$ cat src/rtl/ahb_crypto_slave_p.sv
// rtl/ahb_crypto_slave_p.sv - AHB-Lite register slave for an AES engine: key, command, FIFO data ports.
// Address phase is decoded into a transfer kind; the data phase stalls on FIFO flags.
module ahb_crypto_slave_p #(
  parameter int KEY_WORDS = 4,
  parameter int STATUS_W  = 8
) (
  input  logic                    HCLK,
  input  logic                    HRESETn,
  input  logic                    HSELx,
  input  logic                    HWRITE,
  input  logic [31:0]             HADDR,
  input  logic [1:0]              HTRANS,
  input  logic [2:0]              HSIZE,
  input  logic [31:0]             HWDATA,
  input  logic [STATUS_W-1:0]     status,
  input  logic [31:0]             data_out,
  input  logic                    rcv_fifo_full,
  input  logic                    rcv_fifo_empty,
  input  logic                    tx_fifo_empty,
  output logic [31:0]             HRDATA,
  output logic                    HREADY,
  output logic                    HRESP,
  output logic [31:0]             rcv_data,
  output logic                    rcv_enq_word,
  output logic                    tx_deq_word,
  output logic [32*KEY_WORDS-1:0] key_out,
  output logic                    key_load,
  output logic                    is_encrypt_pulse,
  output logic                    is_decrypt_pulse
);

  typedef enum logic [2:0] {S_IDLE, S_DATA, S_WAIT, S_ERR1, S_ERR2} state_t;
  typedef enum logic [2:0] {K_NONE, K_STATUS, K_ENC, K_DEC, K_KEY, K_DIN, K_DOUT} kind_t;

  localparam logic [7:0] KEY_LAST = 8'(16 + 4 * (KEY_WORDS - 1));

  state_t      r_state;
  state_t      w_next;
  kind_t       r_kind;
  kind_t       w_kind;
  logic        w_err;
  logic [2:0]  w_kidx;
  logic [2:0]  r_kidx;
  logic [7:0]  w_lo;
  logic        w_accept;
  logic        w_in_data;
  logic        w_stall;
  logic        w_done;
  logic        w_ready;
  logic [31:0] w_status_ext;
  logic [31:0] r_key [KEY_WORDS];
  logic        r_key_load;
  logic        r_enc;
  logic        r_dec;

  // Address-phase decode: kind of access, or error for anything not legal.
  always_comb begin
    w_kind = K_NONE;
    w_err  = 1'b0;
    w_lo   = HADDR[7:0];
    // key window starts at word offset 4 of the low address byte, so index wraps mod 8
    w_kidx = HADDR[4:2] - 3'd4;
    if ((HADDR[31:8] != 24'd0) || (HADDR[1:0] != 2'd0) || (HSIZE != 3'd2)) begin
      w_err = 1'b1;
    end else if (w_lo == 8'h00) begin
      w_err  = HWRITE;
      w_kind = HWRITE ? K_NONE : K_STATUS;
    end else if (w_lo == 8'h04) begin
      w_err  = !HWRITE;
      w_kind = HWRITE ? K_ENC : K_NONE;
    end else if (w_lo == 8'h08) begin
      w_err  = !HWRITE;
      w_kind = HWRITE ? K_DEC : K_NONE;
    end else if ((w_lo >= 8'h10) && (w_lo <= KEY_LAST)) begin
      w_err  = !HWRITE;
      w_kind = HWRITE ? K_KEY : K_NONE;
    end else if ((w_lo >= 8'h40) && (w_lo <= 8'h4C)) begin
      w_err  = !HWRITE;
      w_kind = HWRITE ? K_DIN : K_NONE;
    end else if ((w_lo >= 8'h80) && (w_lo <= 8'h8C)) begin
      w_err  = HWRITE;
      w_kind = HWRITE ? K_NONE : K_DOUT;
    end else begin
      w_err = 1'b1;
    end
  end

  always_comb begin
    w_in_data = (r_state == S_DATA) || (r_state == S_WAIT);
    w_stall   = w_in_data && (((r_kind == K_KEY)  && !rcv_fifo_empty) ||
                              ((r_kind == K_DIN)  &&  rcv_fifo_full)  ||
                              ((r_kind == K_DOUT) &&  tx_fifo_empty));
    w_done    = w_in_data && !w_stall;
    w_ready   = !(w_stall || (r_state == S_ERR1));
    w_accept  = HSELx && ((HTRANS == 2'b10) || (HTRANS == 2'b11)) && w_ready;
  end

  always_comb begin
    w_next = r_state;
    case (r_state)
      S_IDLE, S_ERR2: begin
        if (w_accept) w_next = w_err ? S_ERR1 : S_DATA;
        else          w_next = S_IDLE;
      end
      S_DATA, S_WAIT: begin
        if (w_stall)       w_next = S_WAIT;
        else if (w_accept) w_next = w_err ? S_ERR1 : S_DATA;
        else               w_next = S_IDLE;
      end
      S_ERR1:  w_next = S_ERR2;
      default: w_next = S_IDLE;
    endcase
  end

  always_comb begin
    w_status_ext                 = '0;
    w_status_ext[STATUS_W-1:0]   = status;
    HREADY                       = w_ready;
    HRESP                        = (r_state == S_ERR1) || (r_state == S_ERR2);
    HRDATA                       = '0;
    if (w_done && (r_kind == K_STATUS))    HRDATA = w_status_ext;
    else if (w_done && (r_kind == K_DOUT)) HRDATA = data_out;
    rcv_enq_word                 = w_done && (r_kind == K_DIN);
    rcv_data                     = (w_done && (r_kind == K_DIN)) ? HWDATA : '0;
    tx_deq_word                  = w_done && (r_kind == K_DOUT);
    key_load                     = r_key_load;
    is_encrypt_pulse             = r_enc;
    is_decrypt_pulse             = r_dec;
  end

  always_comb begin
    key_out = '0;
    for (int i = 0; i < KEY_WORDS; i++) begin
      key_out[32*(KEY_WORDS-1-i) +: 32] = r_key[i];
    end
  end

  always_ff @(posedge HCLK or negedge HRESETn) begin
    if (!HRESETn) begin
      r_state    <= S_IDLE;
      r_kind     <= K_NONE;
      r_kidx     <= '0;
      r_key_load <= 1'b0;
      r_enc      <= 1'b0;
      r_dec      <= 1'b0;
      for (int i = 0; i < KEY_WORDS; i++) r_key[i] <= '0;
    end else begin
      r_state <= w_next;
      if (w_accept) begin
        r_kind <= w_err ? K_NONE : w_kind;
        r_kidx <= w_kidx;
      end
      r_key_load <= w_done && (r_kind == K_KEY) && (r_kidx == 3'(KEY_WORDS - 1));
      r_enc      <= w_done && (r_kind == K_ENC);
      r_dec      <= w_done && (r_kind == K_DEC);
      for (int i = 0; i < KEY_WORDS; i++) begin
        if (w_done && (r_kind == K_KEY) && (r_kidx == 3'(i))) r_key[i] <= HWDATA;
      end
    end
  end

endmodule

$ cat config.mk
export PLATFORM = ihp-sg13g2
export DESIGN_NAME = ahb_crypto_slave_p
export DESIGN_NICKNAME = d
export VERILOG_FILES = /design/src/rtl/ahb_crypto_slave_p.sv
export SDC_FILE = /design/constraint.sdc
export NUM_CORES = 1
export LEC_CHECK = 0
export BUFFER_PORTS_ARGS = -buffer_cell sg13g2_buf_2
export CORE_MARGIN = 20
export CORE_UTILIZATION = 48
export CTS_CLUSTER_DIAMETER = 100
export DETAILED_ROUTE_END_ITERATION = 7
export GPL_TIMING_DRIVEN = 0
export PLACE_DENSITY = 0.84
export REMOVE_ABC_BUFFERS = 1
export SYNTH_ARGS = -nofsm -noshare
export SYNTH_HDL_FRONTEND = slang
export SYNTH_SLANG_ARGS = --single-unit
$ cat constraint.sdc
create_clock -name HCLK -period 1.71 [get_ports HCLK]
set_input_delay 0.0855 -clock HCLK [delete_from_list [all_inputs] [get_ports HCLK]]
set_output_delay 0.0855 -clock HCLK [all_outputs]
set_load 0.01 [all_outputs]
==> results of run 1 <==
sequential cells by signal (all words and copies together), names as in the netlist:
| name | cells |
|---|---|
| r_state | 3 |
| r_kind | 3 |
| key_out | 128 |
| key_load | 1 |
| is_decrypt_pulse | 1 |
| r_kidx | 3 |
| is_encrypt_pulse | 1 |
cells by family (layout without fill, tap and decap cells):
kind of cell / Yosys count / count (layout)
AO/OA/AOI/OAI: 22 / 22
XOR/XNOR: 3 / 3
buffers and inverters: 46 / 491
flip-flops: 140 / 140
multiplexers: 134 / 134
AND/OR/NAND/NOR: 112 / 112
how the worst min path moves through the flow:
stage	from	end	cells after the start
floorplan	HRESETn	is_decrypt_pulse	0
global placement	HTRANS[1]	r_state[1]	3
CTS	tx_fifo_empty	r_state[1]	4
finish	tx_fifo_empty	r_state[1]	4
global route	tx_fifo_empty	r_state[1]	4
detailed placement	HTRANS[1]	r_state[1]	3
layout make-up:
type | instances | area (um^2) | share of cell area, %
Multi-Input combinational cell | 271 | 3792 | 23.18
Inverter | 20 | 108.9 | 0.6653
Timing Repair Buffer | 410 | 4032 | 24.64
Clock inverter | 12 | 65.32 | 0.3992
Clock buffer | 49 | 1504 | 9.193
Sequential cell | 140 | 6860 | 41.93
repair_timing:
action | 4_1_cts | 5_1_grt
hold endpoints to repair | 132 | 0
pin swaps | 2 | 3
setup buffers | 4 | 0
hold buffers | 37 | 0
endpoints found under the setup margin | 78 | 98
resized for setup | 30 | 17
critical path, delay by kind of cell (launching register included):
family | cells | cell delay (ns)
flip-flops | 1 | 0.20
multiplexers | 1 | 0.19
AND/OR/NAND/NOR | 3 | 0.39
XOR/XNOR | 1 | 0.12
buffers and inverters | 4 | 0.59
synthesized netlist by cell type, types with 5 or more instances:
cell,count
o21ai_1,7
mux2_1,130
buf_2,10
inv_1,20
buf_1,10
nand2_1,6
buf_8,6
nor2b_1,5
nor4_1,7
and2_1,67
a22oi_1,9
dfrbpq_1,140
a21oi_1,5
metal layers:
metal,track usage [%],wire length (um)
Metal5,0,12
Metal4,0.08578,808
Metal3,18.06,14450
Metal2,31.40,18490
through the flow:
stage               power [mW]  instances  hold WS [ns]  util [%]  TNS [ns]
finish                   8.736        902       0.05439     73.41         0
floorplan                4.531        431        0.1825         -    -19.51
detailed placement       4.712        800        0.2857     62.82    -2.328
CTS                      8.722        902       0.04853     73.05         0
global placement         4.694        744        0.2732     60.99   -109.15
global route             8.920        902       0.07153     73.41         0
power groups by stage:
stage | clock network (mW) | logic [mW] | registers, mW
2_1_floorplan | 0 | 0.0364 | 4.49
3_3_place_gp | 0 | 0.189 | 4.51
3_5_place_dp | 0 | 0.218 | 4.49
4_1_cts | 3.99 | 0.271 | 4.46
5_1_grt | 4.16 | 0.300 | 4.46
6_report | 4.00 | 0.279 | 4.46
==> flow_summary.toml, run 1 <==
[status]
violations = "max-fanout violations"
run_status = "finished, violations left"

[synthesis]
post-synth-top-area-fraction_pct = 62.01
ys.warnings.count = 1
yosys-top-cells-area = "dfrbpq_1, mux2_1, and2_1"
post_synth_inst_count = 457
synth_xor_xnor_area_share_pct = 0.3937
synth_mux_area_share_pct = 22.05
synthesized_area_fraction_occupied_by_ao_oa_aoi_and_oai_cells_pct = 1.998
post-synth-top-area-cell = "dfrbpq_1"
synth_area_per_cell_um2 = 24.20
yosysSeqAreaShare_pct = 62.01
largest_family_of_logic_cells_by_synthesized_area = "multiplexers"
ys_seq_elements = 140
total_standard_cell_area_after_synthesis_um2 = 11060
synth.lib_cells_used.distinct = 30
ys_dominant_reg_cell = "dfrbpq_1"
synth-simple-area-share_pct = 9.810

[setup_path]
crit_fanout = 8
reg2reg_depth = 9
crit_slowest_cell = "dfrbpq_2"
worst_setup_path_startpoint = "r_state[1]"
worst_r2r_startpoint = "r_state[1]"
endpoint_type_of_the_worst_setup_path = "flip-flop"
critPathLaunchType = "flip-flop"
crit_reg_reg_endpoint = "key_out[96]"
critical_path.endpoint = "key_out[96]"
critical_path.cell_chain = "xnor2_1 -> nor3_2 -> buf_1 -> buf_1 -> nand3b_1 -> nor2_2 -> buf_2 -> buf_4 -> mux2_2"
r2r_slack_ns = 0.1
critical_path_required_ns = 1.95
critical-path-max-stage-delay_ns = 0.20
timing.critical_path.arrival_ns = 1.85
setup.worst_path.class = "flip-flop to flip-flop"
cpMostUsedCell = "buf_1"

[layout]
most-common-layout-cells = "buf_2, dfrbpq_1, mux2_1"
final.fill_count = 833
nNetsFinal = 1008
final_common_cell = "buf_2"
drive_above_1_share_pct = 44.24
finish.instance_area_um2 = 16360
area_added_between_synthesis_and_finish_pct = 47.93
insertedDiodeCount = 0

[timing]
drv_slew = 0
setup_violations = 0
worst_slack_ns = 0.09718
fin_crit_sh_pct = 94.32
rsz0062_at_grt = "no"
timing_worst_slew_pin_value_ns = 0.2770
fanout_violations = 1
final.min_clock_period_ns = 1.613
relSlewSlack_pct = 88.95
clock-skew-final_ns = 0.01230
fmax_mhz = 620.0
hold_viol = 0

[clock_network]
cts_tree = "built"
clk_latency_ns = 0.37
clockBufferDepth = 3
cts_inserted_buffers = 49
clkSinkCount = 140
clock_transition_time_at_the_flip_flop_clock_pins_of_the_worst_setup_and_hold_paths_ns = 0.03
clock_tree_root = "buf_8"
cts-htree-levels = 5

[global_route]
pin_count_of_the_biggest_net_entering_global_routing = 17
number_of_global_route_vias_before_repair = 5592
gr-usage-all-layers_pct = 12.00
antenna_found_initial = 0
grt.overflow.total = 0
wire_length_of_the_first_global_routing_pass_um = 47940

[power]
power_switching_share_pct = 15.48
power.sequential.fraction_pct = 51.0
power_switching_mw = 1.352
p_comb_share_pct = 3.2
peakVddDrop_v = 0.009380
pwr_density_cell_nw_per_um2 = 533.9
leakagePower_nw = 541.9
part_of_the_total_power_dissipated_in_the_clock_network_pct = 45.8
internal-power_mw = 7.383

[drt]
routed_wire_length_per_instance_um = 37.43
route.vias.total = 5299
drtAntennaViolNets = 0
totalWireLength_um = 33760
detail_route.iter0.violations = 289
drt_first_pass_iters = 4
post-route-drc-count = 0
viasPerCell = 5.875

[placed_design]
placed_area_um2 = 14000
dpl.hpwl_um = 24690
gp_routability_congestion = 0.6127
buffer_ports.inserted = 313
detailedPlace.worstSlack_ns = -0.2407

[run]
maxCapViolCount = 0

[floorplan]
io_pins = 315
area_of_the_core_um2 = 22290
floorplan.initialDensity_pct = 49.62
die_w_um = 191.8
nWellTaps = 0
chipHeight_um = 191.8
rows = 39
die_area_um2 = 36790

[worst_hold_path]
hp-class = "primary input to flip-flop"
Power figures use the tool's default switching activity.
==> run 2, diff against run 1 <==
Settings changed: RECOVER_POWER set to 100.
==> run 2 against run 1 <==
Compared with the run above: the flow still finishes with violations (max-fanout violations); non-clock buffer count is the same; setup slack lost 0.0012 ns; combinational power is essentially flat; die area is the same; highest routed layer unchanged.
==> flow_summary.toml, run 2 (synthesis gave the netlist of run 1 again) <==
[power]
peakVddDrop_v = 0.009390
power_switching_mw = 1.356
internal-power_mw = 7.383
leakagePower_nw = 530.2
part_of_the_total_power_dissipated_in_the_clock_network_pct = 45.8
p_comb_share_pct = 3.2
pwr_density_cell_nw_per_um2 = 545.9
power_switching_share_pct = 15.52
power.sequential.fraction_pct = 51.0

[layout]
layout.area.seq_um2 = 6860
area_added_between_synthesis_and_finish_pct = 44.75
most-common-layout-cells = "buf_1, buf_2, dfrbpq_1"
nNetsFinal = 1008
multi_input_comb_area_um2 = 3792
layout.core_utilization_pct = 71.83
largest_register_ffs = 128
insertedDiodeCount = 0
drive_above_1_share_pct = 23.73
final_common_cell = "buf_1"
final.fill_count = 969

[clock_network]
clockBufferDepth = 3
cts_inserted_buffers = 49
cts-htree-levels = 5
cts_tree = "built"
clk_latency_ns = 0.37
clock_tree_root = "buf_8"
clkSinkCount = 140
clock_transition_time_at_the_flip_flop_clock_pins_of_the_worst_setup_and_hold_paths_ns = 0.03

[setup_path]
worst_setup_path_startpoint = "r_state[0]"
critical_path.cell_chain = "xnor2_1 -> nor3_2 -> and3_2 -> buf_8 -> buf_4 -> buf_8 -> and2_1 -> buf_1"
critical_path.endpoint = "rcv_data[28]"
critical_path_required_ns = 1.62
crit_reg_reg_endpoint = "key_out[46]"
timing.critical_path.arrival_ns = 1.53
critical-path-max-stage-delay_ns = 0.21
endpoint_type_of_the_worst_setup_path = "output port"
worst_r2r_startpoint = "r_state[0]"
cpMostUsedCell = "buf_8"
setup.worst_path.class = "flip-flop to output port"
crit_fanout = 8
critPathLaunchType = "flip-flop"
reg2reg_depth = 9
crit_slowest_cell = "and3_2"
r2r_slack_ns = 0.1

[timing]
fin_crit_sh_pct = 94.39
drv_slew = 0
final.min_clock_period_ns = 1.614
timing_worst_slew_pin_value_ns = 0.2759
fmax_mhz = 619.6
rsz0062_at_grt = "no"
hold_viol = 0
setup_total_negative_slack_ns = 0
clock-skew-final_ns = 0.01534
fanout_violations = 1
relSlewSlack_pct = 89.00
setup_violations = 0

[global_route]
gr-usage-all-layers_pct = 12.00
pin_count_of_the_biggest_net_entering_global_routing = 17
number_of_global_route_vias_before_repair = 5592
antenna_found_initial = 0
grt.overflow.total = 0
wire_length_of_the_first_global_routing_pass_um = 47940

[floorplan]
io_pins = 315
die_area_um2 = 36790
nWellTaps = 0
chipHeight_um = 191.8
area_of_the_core_um2 = 22290
rows = 39
floorplan.initialDensity_pct = 49.62
die_w_um = 191.8

[drt]
post-route-drc-count = 0
drt_first_pass_iters = 4
detail_route.iter0.violations = 258
totalWireLength_um = 33570
viasPerCell = 5.949
drtAntennaViolNets = 0
route.vias.total = 5366
routed_wire_length_per_instance_um = 37.22

[run]
maxCapViolCount = 0

[status]
violations = "max-fanout violations"
run_status = "finished, violations left"

[worst_hold_path]
hp-class = "primary input to flip-flop"

[placed_design]
buffer_ports.inserted = 313
gp_routability_congestion = 0.6127
dpl.hpwl_um = 24690
[run 2: cell types whose count changed in the layout (fill, tap and decap cells not counted)]
cell,change
buf_4,-3
buf_2,-182
buf_1,+185
[run 2: what timing repair did]
item	4_1_cts	5_1_grt
resized for setup	30	17
endpoints found under the hold margin	132	0
pin swaps	2	3
endpoints found under the setup margin	78	98
setup buffers	4	0
hold buffers	37	0
[run 2: critical path, delay by kind of cell, from the launching register on]
kind          cells  cell delay, ns
buf+inv           4            0.42
simple gates      3            0.43
xor+xnor          1            0.12
flops             1            0.20
[run 2: through the flow]
stage | worst slack, ns | instances | total power [mW] | hold slack (ns) | cell area [um^2]
floorplan | -0.5973 | 431 | 4.531 | 0.1825 | 10760
global placement | -1.749 | 744 | 4.694 | 0.2732 | 13600
detailed placement | -0.2407 | 800 | 4.712 | 0.2857 | 14000
CTS | 0.001492 | 902 | 8.722 | 0.04853 | 16280
global route | 0.0008377 | 902 | 8.920 | 0.07153 | 16010
finish | 0.09596 | 902 | 8.740 | 0.05645 | 16010
[run 2: routing by layer]
| layer | share of wire (%) | wire length (um) | up-vias | track usage [%] |
|---|---|---|---|---|
| Metal1 | - | - | 2575 | - |
| Metal2 | 55 | 18490 | 2634 | 31.40 |
| Metal3 | 43 | 14410 | 153 | 18.06 |
| Metal4 | 1.9 | 627 | 4 | 0.08578 |
| Metal5 | 0.14 | 48 | - | 0 |
[run 2: worst min path at each step]
stage	startpoint	end	slack (ns)	cells past startpoint
2_1_floorplan	HRESETn	is_decrypt_pulse	0.18	0
3_3_place_gp	HTRANS[1]	r_state[1]	0.27	3
3_5_place_dp	HTRANS[1]	r_state[1]	0.29	3
4_1_cts	tx_fifo_empty	r_state[1]	0.05	4
5_1_grt	tx_fifo_empty	r_state[1]	0.07	4
6_report	tx_fifo_empty	r_state[1]	0.06	4
[run 2: power groups by stage]
| stage | combinational, mW | sequential [mW] | clock (mW) |
|---|---|---|---|
| after floorplan | 0.0364 | 4.49 | 0 |
| after global placement | 0.189 | 4.51 | 0 |
| after detailed placement | 0.218 | 4.49 | 0 |
| after CTS | 0.271 | 4.46 | 3.99 |
| after global routing | 0.299 | 4.46 | 4.16 |
| final | 0.279 | 4.46 | 4.00 |
[run 2: layout make-up]
| class | count | share of cell area (%) |
|---|---|---|
| Clock buffer | 49 | 9.395 |
| Clock inverter | 12 | 0.4080 |
| Inverter | 20 | 0.6800 |
| Multi-Input combinational cell | 271 | 23.69 |
| Sequential cell | 140 | 42.85 |
| Timing Repair Buffer | 410 | 22.98 |
==> run 3, diff against run 2 <==
Settings changed: PLACE_DENSITY 0.84 to 0.86.
==> run 3 against run 2 <==
Compared with the run above: the run still ends with max-fanout violations unresolved; design area grew 0.45%; flip-flop and latch count unchanged; sequential share of layout area is 0.18 points lower; critical path depth grew 1; final cell count shrank 0.11%; die area stayed put; routed wire length down 2.9%; clock power about the same; non-clock buffer count is 1 lower; total power shrank 0.12%.
==> flow_summary.toml, run 3 (synthesis gave the netlist of run 1 again) <==
[power]
leakagePower_nw = 540.1
part_of_the_total_power_dissipated_in_the_clock_network_pct = 45.8
internal-power_mw = 7.383
power.sequential.fraction_pct = 51.1
p_comb_share_pct = 3.1
power_switching_share_pct = 15.41
power_switching_mw = 1.345
pwr_density_cell_nw_per_um2 = 542.8
peakVddDrop_v = 0.007637

[worst_hold_path]
hp-class = "primary input to flip-flop"

[setup_path]
r2r_slack_ns = 0.13
critical_path_required_ns = 1.62
endpoint_type_of_the_worst_setup_path = "output port"
crit_fanout = 8
critPathLaunchType = "flip-flop"
timing.critical_path.arrival_ns = 1.51
setup.worst_path.class = "flip-flop to output port"

[timing]
drv_slew = 0
fmax_mhz = 627.8
setup_violations = 0
hold_viol = 0
fanout_violations = 1
timing_worst_slew_pin_value_ns = 0.3006
setup_total_negative_slack_ns = 0
clock-skew-final_ns = 0.007426
relSlewSlack_pct = 88.01
fin_crit_sh_pct = 93.15
final.min_clock_period_ns = 1.593

[drt]
route.vias.total = 5282
metal3_wirelength_um = 14690
drtAntennaViolNets = 0
dr_wl_metal4_um = 933
detail_route.iter0.violations = 275
post-route-drc-count = 0
drt_first_pass_iters = 4
metal2Wirelength_um = 16960
routed_wire_length_per_instance_um = 36.19
totalWireLength_um = 32610
viasPerCell = 5.862

[floorplan]
floorplan.initialDensity_pct = 49.62
area_of_the_core_um2 = 22290
rows = 39
chipHeight_um = 191.8
nWellTaps = 0
die_w_um = 191.8
die_area_um2 = 36790
io_pins = 315

[clock_network]
cts-htree-levels = 5
clock_tree_root = "buf_8"
clockBufferDepth = 3
clkSinkCount = 140
clk_latency_ns = 0.37
cts_tree = "built"
cts_inserted_buffers = 49
clock_transition_time_at_the_flip_flop_clock_pins_of_the_worst_setup_and_hold_paths_ns = 0.03

[status]
run_status = "finished, violations left"
violations = "max-fanout violations"

[global_route]
number_of_global_route_vias_before_repair = 5546
grt.overflow.total = 0
gr-usage-all-layers_pct = 11.67
pin_count_of_the_biggest_net_entering_global_routing = 17
antenna_found_initial = 0
wire_length_of_the_first_global_routing_pass_um = 46490

[layout]
most-common-layout-cells = "buf_2, buf_1, dfrbpq_1"
area_added_between_synthesis_and_finish_pct = 45.41
insertedDiodeCount = 0
largest_register_ffs = 128
final_common_cell = "buf_2"
nNetsFinal = 1007
layout.cells.non_filler = 901
drive_above_1_share_pct = 29.30
final.fill_count = 909

[placed_design]
gp_routability_congestion = 0.6819
buffer_ports.inserted = 313
dpl.hpwl_um = 24700
numPlacedInstances = 802

[run]
maxCapViolCount = 0
-- run 3: worst paths after layout --
| path | cells past startpoint | startpoint | endpoint |
|---|---|---|---|
| worst min register to register | 1 | key_out[21] | key_out[21] |
| worst max register to register | 8 | r_state[0] | key_out[16] |
| worst min-delay path | 4 | tx_fifo_empty | r_state[1] |
| min in group asynchronous | 3 | HRESETn | key_out[11] |
| max in group asynchronous | 6 | HRESETn | key_out[0] |
| worst max-delay path | 9 | r_state[0] | HRDATA[16] |
-- run 3: worst max-delay path, stage by stage (launching register included) --
cell      delay (ns)
dfrbpq_1        0.19
xnor2_1         0.13
nor3_2          0.11
and2_1          0.11
buf_2           0.11
buf_8           0.09
buf_4           0.10
buf_4           0.11
and2_1          0.10
buf_2           0.09
-- run 3: area by class of cell --
| class | instances | area, um^2 | area share, % |
|---|---|---|---|
| clock buffers | 49 | 1504 | 9.352 |
| flip-flops and latches | 140 | 6862 | 42.67 |
| repair buffers | 409 | 3750 | 23.32 |
| clock inverters | 12 | 65.32 | 0.4061 |
| inverters | 20 | 108.9 | 0.6769 |
| multi-input cells | 271 | 3792 | 23.58 |
-- run 3: repair_timing --
| action | CTS | global route |
|---|---|---|
| endpoints found under the hold margin | 132 | 0 |
| pin swaps | 1 | 4 |
| setup endpoints to repair | 69 | 118 |
| hold buffers | 37 | 0 |
| resized for setup | 19 | 21 |
| setup buffers | 1 | 1 |
-- run 3: per-layer routing --
layer,GRT usage (%),vias to the layer above,part of all wire (%)
Metal1,-,2584,-
Metal2,29.52,2552,52
Metal3,18.32,142,45
Metal4,0.1348,4,2.9
Metal5,0,-,0.049
-- run 3: through the flow --
stage / utilization [%] / power (mW) / hold slack (ns) / worst slack [ns] / area, um^2
finish: 72.15 / 8.729 / 0.07333 / 0.1172 / 16080
global placement: 60.99 / 4.692 / 0.2756 / -1.735 / 13600
CTS: 72.82 / 8.735 / 0.04131 / 0.01513 / 16230
detailed placement: 62.88 / 4.709 / 0.2838 / -0.05744 / 14020
floorplan: - / 4.531 / 0.1825 / -0.5973 / 10760
global route: 72.15 / 8.940 / 0.07058 / -0.001566 / 16080
-- run 3: power groups by stage --
stage | registers (mW) | logic (mW) | clock network [mW]
final | 4.46 | 0.272 | 4.00
after global routing | 4.46 | 0.294 | 4.19
after CTS | 4.46 | 0.268 | 4.01
after detailed placement | 4.49 | 0.215 | 0
after global placement | 4.51 | 0.187 | 0
after floorplan | 4.49 | 0.0364 | 0
